===== src/rtl/mem_read_streamer_pkg.sv =====
`default_nettype none
// ============================================================================
// mem_read_streamer_pkg : shared state encoding and default widths
// Rev 1.0 : initial release
// ============================================================================
package mem_read_streamer_pkg;

    localparam int c_DEFAULT_DATA_W = 8;
    localparam int c_DEFAULT_ADDR_W = 2;

    typedef enum logic [2:0] {
        IDLE = 3'd0,
        ADDR = 3'd1,
        CAP  = 3'd2,
        SEND = 3'd3,
        DONE = 3'd4
    } state_t;

endpackage : mem_read_streamer_pkg
`default_nettype wire


===== src/rtl/mem_read_streamer.sv =====
`default_nettype none
// ============================================================================
// mem_read_streamer : reads a 1..4 word burst from a fixed-latency memory and
//                     streams it out as valid/ready beats with a last marker
// Rev 1.0 : initial release
// ============================================================================
module mem_read_streamer
    import mem_read_streamer_pkg::*;
#(
    parameter int DATA_W   = c_DEFAULT_DATA_W,
    parameter int ADDR_W   = c_DEFAULT_ADDR_W,
    parameter int READ_LAT = 1
) (
    input  logic              clk,
    input  logic              rst_n,
    input  logic              start,
    input  logic [ADDR_W-1:0] base_addr,
    input  logic [ADDR_W-1:0] count,
    output logic [ADDR_W-1:0] mem_addr,
    output logic              mem_rd,
    output logic              mem_wr,
    input  logic [DATA_W-1:0] mem_rdata,
    output logic [DATA_W-1:0] out_data,
    output logic              out_valid,
    input  logic              out_ready,
    output logic              out_last,
    output logic              busy,
    output logic              done
);

    // Wait counter counts down from READ_LAT-1 so CAP spans exactly READ_LAT cycles.
    localparam logic [1:0] c_WAIT_INIT = 2'(READ_LAT - 1);

    state_t            r_state;
    logic [ADDR_W-1:0] r_addr;
    logic [ADDR_W-1:0] r_beats;
    logic [1:0]        r_wait;

    assign mem_addr = r_addr;
    assign mem_wr   = 1'b0;

    always_ff @(posedge clk) begin
        if (!rst_n) begin
            r_state   <= IDLE;
            r_addr    <= '0;
            r_beats   <= '0;
            r_wait    <= '0;
            mem_rd    <= 1'b0;
            out_data  <= '0;
            out_valid <= 1'b0;
            out_last  <= 1'b0;
            busy      <= 1'b0;
            done      <= 1'b0;
        end else begin
            case (r_state)
                IDLE: begin
                    if (start) begin
                        r_addr  <= base_addr;
                        r_beats <= count;
                        mem_rd  <= 1'b1;
                        busy    <= 1'b1;
                        r_state <= ADDR;
                    end
                end
                ADDR: begin
                    mem_rd  <= 1'b0;
                    r_wait  <= c_WAIT_INIT;
                    r_state <= CAP;
                end
                CAP: begin
                    if (r_wait == 2'd0) begin
                        out_data  <= mem_rdata;
                        out_valid <= 1'b1;
                        out_last  <= (r_beats == '0);
                        r_state   <= SEND;
                    end else begin
                        r_wait <= r_wait - 2'd1;
                    end
                end
                SEND: begin
                    if (out_ready) begin
                        out_valid <= 1'b0;
                        out_last  <= 1'b0;
                        if (r_beats == '0) begin
                            done    <= 1'b1;
                            r_state <= DONE;
                        end else begin
                            // Address wraps naturally at the memory depth.
                            r_addr  <= r_addr + ADDR_W'(1);
                            r_beats <= r_beats - ADDR_W'(1);
                            mem_rd  <= 1'b1;
                            r_state <= ADDR;
                        end
                    end
                end
                DONE: begin
                    done    <= 1'b0;
                    busy    <= 1'b0;
                    r_state <= IDLE;
                end
                default: begin
                    r_state <= IDLE;
                end
            endcase
        end
    end

endmodule : mem_read_streamer
`default_nettype wire


===== config.mk =====
export PLATFORM = ihp-sg13g2
export DESIGN_NAME = mem_read_streamer
export DESIGN_NICKNAME = d
export VERILOG_FILES = /design/src/rtl/mem_read_streamer_pkg.sv /design/src/rtl/mem_read_streamer.sv
export SDC_FILE = /design/constraint.sdc
export NUM_CORES = 1
export LEC_CHECK = 0
export ABC_AREA = 1
export ABC_CLOCK_PERIOD_IN_PS = 1000
export BUFFER_PORTS_ARGS = -buffer_cell sg13g2_buf_2
export CORE_MARGIN = 18
export CORE_UTILIZATION = 53
export DETAILED_ROUTE_END_ITERATION = 16
export HOLD_SLACK_MARGIN = 0.03
export PLACE_DENSITY = 0.8
export SETUP_SLACK_MARGIN = 0.4
export SLEW_MARGIN = 20
export SYNTH_ARGS = -nofsm -noshare
export SYNTH_HDL_FRONTEND = slang
export SYNTH_SLANG_ARGS = --single-unit

===== constraint.sdc =====
create_clock -name clk -period 1 [get_ports clk]
set_input_delay 0.15 -clock clk [delete_from_list [all_inputs] [get_ports clk]]
set_output_delay 0.15 -clock clk [all_outputs]
set_load 0.05 [all_outputs]

==> results of run 1 <==
==> sequential cells by signal, indices dropped and copies added (netlist names) <==
signal     count
mem_rd         1
r_state        3
out_last       1
busy           1
r_beats        2
done           1
r_wait         2
out_data       8
mem_addr       2
out_valid      1
==> routing by layer <==
layer   vias up  global-route usage  routed length (µm)
Metal4        0                   0                 362
Metal5        -                   0                   0
Metal1      642                   -                   -
Metal3       70             0.09207                1919
Metal2      628              0.2260                3185
==> cells by family (layout without fill, tap and decap cells) <==
kind of cell / Yosys count / in the layout / share of synthesized area
buffers and inverters: 27 / 105 / 0.08304
AOI/OAI and AO/OA: 33 / 33 / 0.1484
xor gates and xnor gates: 1 / 1 / 0.007067
and+or+nand+nor: 55 / 55 / 0.2297
DFF: 22 / 22 / 0.5247
other: 2 / 23 / 0.007067
==> layout make-up <==
type / instances / area [µm²]
Fill cell: 103 / 524.4
Sequential cell: 22 / 1107
Clock buffer: 6 / 52.62
Tie cell: 23 / 166.9
Clock inverter: 2 / 10.89
Timing Repair Buffer: 74 / 876.4
Multi-Input combinational cell: 89 / 860.0
Inverter: 23 / 147.0
==> power groups by stage <==
| stage | logic [mW] | registers, mW | clock network, mW |
|---|---|---|---|
| 6_report | 0.731 | 1.39 | 0.312 |
| 4_1_cts | 0.647 | 1.38 | 0.307 |
| 3_5_place_dp | 0.467 | 1.38 | 0 |
| 3_3_place_gp | 0.458 | 1.38 | 0 |
| 5_1_grt | 0.779 | 1.40 | 0.358 |
| 2_1_floorplan | 0.218 | 1.49 | 0 |
==> cell usage after synthesis (2+ instances only) <==
library cell / n
nor2b_1: 3
dfrbpq_1: 22
nand3_1: 12
inv_1: 21
a21oi_1: 21
nand2_2: 3
nand2_1: 10
nor3_1: 4
o21ai_1: 10
buf_1: 2
nand2b_1: 2
nor2_1: 17
==> worst reg2reg max path, stage by stage (launching register included) <==
cell and delay [ns]:
dfrbpq_2 0.23, inv_4 0.03, nor2_2 0.10, nand3b_1 0.17, buf_2 0.13, o21ai_1 0.08, nor3_1 0.07, nor2b_1 0.07
nor2_1 0.04
==> final timing paths <==
kind | to | cells after the start
worst min register to register | done | 2
worst max-delay path | r_state[0] | 8
worst min-delay path | r_beats[0] | 3
worst max register to register | r_state[0] | 8
==> what timing repair did <==
action	CTS	global route
setup buffers	27	10
gates cloned	0	0
setup endpoints to repair	37	37
pin swaps	12	12
resized for setup	56	15
==> metrics.md, run 1 <==
| Metric | Value |
|---|---|
| Status | complete, but fails checks |
| Failing checks | negative setup slack |
| Vias in the first global route | approximately 1200 |
| Setup crit end kind | flip-flop |
| Internal power | roughly 1.8 mW |
| Clock skew | between 0.004 and 0.005 ns |
| Final setup viols | 4 |
| Hold Slack | between 0.15 and 0.2 ns |
| Post-synthesis sequential element count | 22 |
| Hold Path Class | in2reg |
| Hold Startpoint | rst_n |
| Worst stage delay on the critical path | ~0.23 ns |
| Clk network pwr share | 0.128 |
| Placer Congestion | 0.4392 |
| Initial antenna violation count | 0 |
| Gate power share | 0.300 |
| Synthesized area | about 2000 µm² |
| Worst Setup SP | r_state[1] |
| Sequential power share | 0.572 |
| ANT nets after route | 0 |
| Non-Filler Instances | 239 |
| # hold bufs at CTS | 0 |
| Reg2Reg Launch Point | r_state[1] |
| Pre-CTS WS | 0.03480 ns |
| Distinct cell type count after synthesis | 25 |
| Synthesized area per cell | approximately 15 µm² |
| Die width | approximately 98 µm |
| Fin crit period | between 1 and 1.5 ns |
| Worst path cell trace | inv_4 -> nor2_2 -> nand3b_1 -> buf_2 -> o21ai_1 -> nor3_1 -> nor2b_1 -> nor2_1 |
| Syn Inst Count | 140 |
| Well tap count | 0 |
| Worst-Skew Late Latency | roughly 0.19 ns |
| Fin. Hold Viols | 0 |
| Clk buf depth | 2 |
| CTS tree | built |
| First-pass GRT wire length | about 7700 µm |
| Synth-to-layout area growth | 56.80% |
| Worst VDD drop | around 7.9 mV |
| Most common cell after layout, fill and taps aside | buf_1 |
| CP Buf/Inv Count | 2 |
| Via/cell ratio | around 5.6 |
| Crit share post-route | 1.024 |
| Synth warn | 1 |
| Placed cell area | between 2000 and 3000 µm² |
| Ys flop type | dfrbpq_1 |
| Worst EP arrival | between 1 and 1.5 ns |
| IO Port Bufs | 30 |
| CTS sink count | 22 |
| Routed WL | approximately 5500 µm |
| CTS Buf Count | 5 |
| CTS H-tree lvls | 2 |
| Setup TNS Final | -0.07191 ns |
| Clock root buffer | buf_2 |
| Max_cap viols | 0 |
| Gr usage total | 0.07497 |
| Crit path max-delay family | simple AND/OR/NAND/NOR gates |
| LEAKAGE | approximately 69 nW |
| Final design utilization | 0.8600 |
| Floorplan row count | 16 |
| Least-Margin Pin Slew | between 0.15 and 0.2 ns |
| Dpl cells | between 150 and 200 |
| DRT Pass-1 Iters | 4 |
| CP Class | reg2reg |
| Req. time, crit path | about 1.1 ns |
| Sw frac | 0.2697 |
| Share of layout cells above drive strength 1 | 0.3556 |
| Startpoint types | flip-flop |
| Global route total overflow | 0 |
| Pwr Density | 756.8 nW/µm² |
| Psw | 0.6573 mW |
| Ports | 32 |
| Total power | between 2 and 2.5 mW |
| Initial drt markers | 76 |
| Max-fanout violation count | 0 |
| Clock transition at path regs | about 0.070 ns |
| Die area | 9653 µm² |
| Die height | a little under 100 µm |
| Worst path slowest cell | dfrbpq_2 |
| Post-synth top area share | 0.5247 |
| Largest net degree at the start of global routing | 9 |
| DP HPWL | just under 3000 µm |
| Max transition margin | 0.9228 |
| Nets | ~250 |
| Final-report max-slew violation count | 0 |
| Antenna Cells | 0 |
| Post-route cell area | ~3200 µm² |
| Most frequent cells in the layout | buf_1 (35), buf_2 (26), tiehi (22) |
| Via count | 1340 |
| Wire per inst | 22.87 µm |
| RSZ-0062 raised after global routing | yes |
| Fmax | 976.3 MHz |
| CORE AREA | 3745 µm² |
| Setup ws final | -0.02426 ns |
| DRC viols | 0 |
| Critical Path Fanout Max | 4 |
| Largest cells by area after synthesis | dfrbpq_1 (52%), a21oi_1 (9.3%), nor2_1 (6.0%) |
| Reg2Reg Setup Slack | -0.02 ns |
| Register area share after synthesis | 0.5247 |
| Initial Util | 0.5484 |
| Cell taking the most area after synthesis | dfrbpq_1 |
(Power assumes the default switching activity.)
==> run 2, diff against run 1 <==
--- a/config.mk
+++ b/config.mk
@@ -8,12 +8,12 @@
 export ABC_AREA = 1
 export ABC_CLOCK_PERIOD_IN_PS = 1000
 export BUFFER_PORTS_ARGS = -buffer_cell sg13g2_buf_2
-export CORE_MARGIN = 18
 export CORE_UTILIZATION = 53
 export DETAILED_ROUTE_END_ITERATION = 16
 export HOLD_SLACK_MARGIN = 0.03
 export PLACE_DENSITY = 0.8
 export SETUP_SLACK_MARGIN = 0.4
+export SKIP_LAST_GASP = 1
 export SLEW_MARGIN = 20
 export SYNTH_ARGS = -nofsm -noshare
 export SYNTH_HDL_FRONTEND = slang
==> metrics.md, run 2 (synthesis results as in run 1) <==
| Metric | Value |
|---|---|
| RSZ-0062 raised after global routing | yes |
| Dpl cells | roughly 190 |
| Clock transition at path regs | roughly 0.07 ns |
| Worst EP arrival | around 1.2 ns |
| Least-Margin Pin Slew | between 0.15 and 0.2 ns |
| R2r worst-path depth | 9 |
| DRC viols | 0 |
| Max FFs per register | 8 |
| Worst Setup SP | r_state[1] |
| Max-fanout violation count | 0 |
| Die width | 97.25 µm |
| Vias in the first global route | between 1000 and 1500 |
| Largest net degree at the start of global routing | 9 |
| Crit share post-route | 1.055 |
| Nets | 259 |
| Max transition margin | 0.9210 |
| Routed WL | ~5700 µm |
| Reg2Reg Setup Slack | -0.06 ns |
| Worst VDD drop | 7.992 mV |
| Fin. Hold Viols | 0 |
| Share of layout cells above drive strength 1 | 0.3443 |
| Startpoint types | flip-flop |
| DRT Pass-1 Iters | 4 |
| Most frequent cells in the layout | buf_1 (41), buf_2 (26), tiehi (22) |
| Total power | 2.478 mW |
| ANT nets after route | 0 |
| Global route total overflow | 0 |
| Failing checks | negative setup slack |
| Die height | 97.25 µm |
| CP Class | reg2reg |
| Final setup viols | 6 |
| Reg-to-reg critical path endpoint | out_data[4] |
| Hold Path Class | in2reg |
| Initial antenna violation count | 0 |
| Clk buf depth | 2 |
| Biggest register | out_data |
| Ports | 32 |
| Final design utilization | 0.8629 |
| Reg2Reg Launch Point | r_state[1] |
| CTS Buf Count | 5 |
| Wl on Metal2 | 3000 µm |
| CTS tree | built |
| DP HPWL | between 3000 and 4000 µm |
| Clock root buffer | buf_2 |
| Status | complete, but fails checks |
| Gr usage total | 0.07737 |
| Max_cap viols | 0 |
| Fin crit period | roughly 1.1 ns |
| Floorplan row count | 16 |
| DR WL Metal4 | roughly 560 µm |
| WL Metal3 | between 2000 and 2500 µm |
| Most common cell after layout, fill and taps aside | buf_1 |
| IO Port Bufs | 30 |
| Setup TNS Final | -0.1599 ns |
| LEAKAGE | between 60 and 70 nW |
| CTS H-tree lvls | 2 |
| Initial drt markers | 163 |
| Req. time, crit path | approximately 1.1 ns |
| Setup ws final | -0.05531 ns |
| Biggest regs | out_data: 8 flops, r_state: 3 flops |
| Pre-CTS WS | between 0.015 and 0.02 ns |
| Setup crit end kind | flip-flop |
| Clock skew | between 0.01 and 0.015 ns |
| Synth-to-layout area growth | 57.33% |
| Worst-Skew Late Latency | between 0.2 and 0.25 ns |
| Via/cell ratio | around 5.6 |
| Initial Util | 0.5484 |
| Non-Filler Instances | roughly 240 |
| Final-report max-slew violation count | 0 |
| Crit path to | out_data[4] |
| Fmax | 947.6 MHz |
| Critical Path Fanout Max | 7 |
| Die area | 9458 µm² |
| Placer Congestion | 0.4394 |
| Wire per inst | 23.39 µm |
| Pwr Density | approximately 770 nW/µm² |
| CORE AREA | 3745 µm² |
| Well tap count | 0 |
| Antenna Cells | 0 |
| CTS sink count | 22 |
| First-pass GRT wire length | ~7700 µm |
| Via count | around 1400 |
-- run 2: cell count changes in the layout (fill, tap and decap cells not counted) --
cell / before / now
buf_1: 35 / 41
buf_8: 18 / 17
dfrbpq_1: 6 / 5
dfrbpq_2: 16 / 17
inv_2: 0 / 1
inv_4: 4 / 3
nand2_1: 8 / 9
nand2_2: 5 / 4
nor2b_1: 3 / 2
nor2b_2: 1 / 2
nor3_1: 1 / 2
nor3_2: 4 / 3
-- run 2: routing by layer --
layer / vias to the layer above / GRT usage / share of wire
Metal5: - / 0 / 0.00018
Metal4: 2 / 0.005823 / 0.098
Metal2: 640 / 0.2112 / 0.53
Metal1: 648 / - / -
Metal3: 76 / 0.1074 / 0.38
-- run 2: timing repair --
item | in CTS | in global routing
pin swaps | 5 | 12
setup buffers | 25 | 17
hold buffers | 0 | 0
setup endpoints to repair | 37 | 37
resized for setup | 53 | 15
-- run 2: layout make-up --
class	count	area [µm²]
inverter	23	143.3
clock inverter	2	10.89
timing repair buffer	79	896.3
tie	23	166.9
fill	114	513.5
clock buffer	6	52.62
sequential	22	1109
multi-input combinational	89	852.8
-- run 2: worst min-delay path by stage --
stage                     slack [ns]   startpoint           to  cells past startpoint
final                           0.13    out_ready   r_state[2]                      3
after global routing            0.12    out_ready   r_state[2]                      3
after CTS                       0.14    out_ready   r_state[2]                      3
after detailed placement        0.28  out_data[4]  out_data[4]                      2
after global placement          0.28  out_data[5]  out_data[5]                      2
after floorplan                 0.24        rst_n       mem_rd                      2
-- run 2: where the power goes --
group / internal, mW / total [mW] / switching [mW]
Sequential: 1.33 / 1.39 / 0.0632
Combinational: 0.343 / 0.761 / 0.418
Clock: 0.117 / 0.324 / 0.206
-- run 2: worst max-delay path, cell delays in order (launching register included) --
cell      delay, ns
dfrbpq_2       0.23
inv_4          0.03
nor2_2         0.11
nand2_2        0.09
inv_2          0.06
nand2_2        0.10
buf_8          0.12
buf_1          0.08
o21ai_1        0.08
a21oi_1        0.04
-- run 2: stage by stage --
step | hold WS [ns] | instance area, µm²
2_1_floorplan | 0.2356 | 2219
3_3_place_gp | 0.2757 | 2508
5_1_grt | 0.1154 | 3231
6_report | 0.1309 | 3231
3_5_place_dp | 0.2792 | 2508
4_1_cts | 0.1367 | 3046
==> run 3, diff against run 2 <==
--- a/config.mk
+++ b/config.mk
@@ -11,7 +11,7 @@
 export CORE_UTILIZATION = 53
 export DETAILED_ROUTE_END_ITERATION = 16
 export HOLD_SLACK_MARGIN = 0.03
-export PLACE_DENSITY = 0.8
+export PLACE_DENSITY = 0.81
 export SETUP_SLACK_MARGIN = 0.4
 export SKIP_LAST_GASP = 1
 export SLEW_MARGIN = 20
==> metrics.md, run 3 (synthesis results as in run 1) <==
| Metric | Value |
|---|---|
| Status | complete, but fails checks |
| Failing checks | negative setup slack |
| Startpoint types | flip-flop |
| Nets | approximately 270 |
| Biggest register | out_data |
| DRC viols | 0 |
| CTS Buf Count | 5 |
| Crit share post-route | 1.092 |
| Die area | about 9500 µm² |
| Max-fanout violation count | 0 |
| CTS H-tree lvls | 2 |
| Via/cell ratio | between 6 and 7 |
| Initial antenna violation count | 0 |
| Total power | approximately 2.6 mW |
| Most common cell after layout, fill and taps aside | buf_1 |
| Largest net degree at the start of global routing | 9 |
| Max_cap viols | 0 |
| ANT nets after route | 0 |
| Non-Filler Instances | between 200 and 300 |
| Max transition margin | 0.9009 |
| Sw frac | 0.2925 |
| Hold Slack | between 0.1 and 0.15 ns |
| Initial Util | 0.5484 |
| Critical Path Fanout Max | 8 |
| CP Class | reg2reg |
| Sequential power share | 0.546 |
| Initial drt markers | approximately 180 |
| DRT Pass-1 Iters | 4 |
| Clock skew | approximately 0.014 ns |
| Share of layout cells above drive strength 1 | 0.3413 |
| Internal power | roughly 1.8 mW |
| Pwr Density | about 770 nW/µm² |
| Wire per inst | around 29 µm |
| Setup ws final | -0.09190 ns |
| Gr usage total | 0.08685 |
| Least-Margin Pin Slew | roughly 0.25 ns |
| CTS tree | built |
| Final setup viols | 15 |
| Synth-to-layout area growth | 61.48% |
| CORE AREA | ~3700 µm² |
| Global route total overflow | 0 |
| DP HPWL | ~3200 µm |
| Via count | ~1500 |
| Routed WL | roughly 7200 µm |
| Vias in the first global route | around 1300 |
| Final-report max-slew violation count | 0 |
| Hold Path Class | in2reg |
| Clk network pwr share | 0.131 |
| CTS sink count | 22 |
| Clock transition at path regs | about 0.070 ns |
| LEAKAGE | about 66 nW |
| Most frequent cells in the layout | buf_1 (47), buf_2 (26), tiehi (22) |
| Fin. Hold Viols | 0 |
| Fmax | 915.8 MHz |
| Hold Crit Depth | 3 |
| Antenna Cells | 0 |
| Pre-CTS WS | about 0.0072 ns |
| Biggest regs | out_data: 8 flops, r_state: 3 flops |
| Hold Startpoint | out_ready |
| Ports | 32 |
| RSZ-0062 raised after global routing | yes |
| Clk buf depth | 2 |
| # hold bufs at CTS | 0 |
| Max FFs per register | 8 |
| IO Port Bufs | 30 |
| Placer Congestion | about 0.45 |
| Worst-Skew Late Latency | 0.21 ns |
| Gate power share | 0.323 |
| Req. time, crit path | 1.07 ns |
| Setup TNS Final | -0.5553 ns |
| Worst Setup SP | r_state[1] |
| R2r worst-path depth | 8 |
| Floorplan row count | 16 |
| Fin crit period | between 1 and 1.5 ns |
| Psw | approximately 0.75 mW |
| Setup crit end kind | flip-flop |
| First-pass GRT wire length | between 8000 and 9000 µm |
| Filler cell count | 92 |
| Die width | 97.25 µm |
| Worst EP arrival | around 1.2 ns |
| Well tap count | 0 |
| Dpl cells | between 150 and 200 |
| Die height | 97.25 µm |
| Worst VDD drop | 8.462 mV |
| Reg2Reg Setup Slack | -0.09 ns |
| Reg2Reg Launch Point | r_state[1] |
| Clock root buffer | buf_2 |
[run 3: metal layers]
metal | track usage | wire (µm) | vias to the layer above
Metal5 | 0 | 2 | -
Metal4 | 0.02276 | 1307 | 2
Metal3 | 0.1046 | 2511 | 160
Metal2 | 0.2425 | 3427 | 698
Metal1 | - | - | 666
[run 3: critical path: stages (launching register included)]
cell and delay (ns):
dfrbpq_2 0.23, buf_2 0.09, nand3_1 0.11, buf_8 0.12, nor2_1 0.13, a21oi_1 0.06, nand3_1 0.06, nand2_1 0.06
nor2_1 0.09
[run 3: power by group through the flow]
stage               Sequential [mW]  Combinational, mW  Clock, mW
detailed placement             1.38              0.479          0
floorplan                      1.49              0.218          0
global placement               1.38              0.463          0
global route                   1.40              0.873      0.376
CTS                            1.39              0.675      0.320
finish                         1.40              0.826      0.335
[run 3: area by class of cell]
type                       instances  area (µm²)  area share
multi-input combinational         89       849.1      0.2560
inverter                          23       139.7     0.04212
clock buffer                       6       52.62     0.01586
clock inverter                     2       10.89    0.003282
tie                               23       166.9     0.05033
sequential                        22        1110      0.3348
timing repair buffer              87       987.0      0.2976
[run 3: path summary, 6_finish.rpt]
| check | end |
|---|---|
| worst min-delay path | r_state[2] |
| worst max register to register | mem_addr[0] |
| worst min register to register | done |
| worst max-delay path | mem_addr[0] |
[run 3: metrics by stage]
| stage | utilization | cell area (µm²) |
|---|---|---|
| 6_report | 0.8857 | 3317 |
| 5_1_grt | 0.8857 | 3317 |
| 4_1_cts | 0.8416 | 3152 |
| 3_5_place_dp | 0.6720 | 2517 |
| 3_3_place_gp | 0.6720 | 2517 |
| 2_1_floorplan | - | 2219 |
[run 3: what timing repair did]
action                     CTS  global route
cloned                       0             0
setup buffers               35            16
pin swaps                   13             6
gates resized for setup     58            11
setup endpoints to repair   37            37
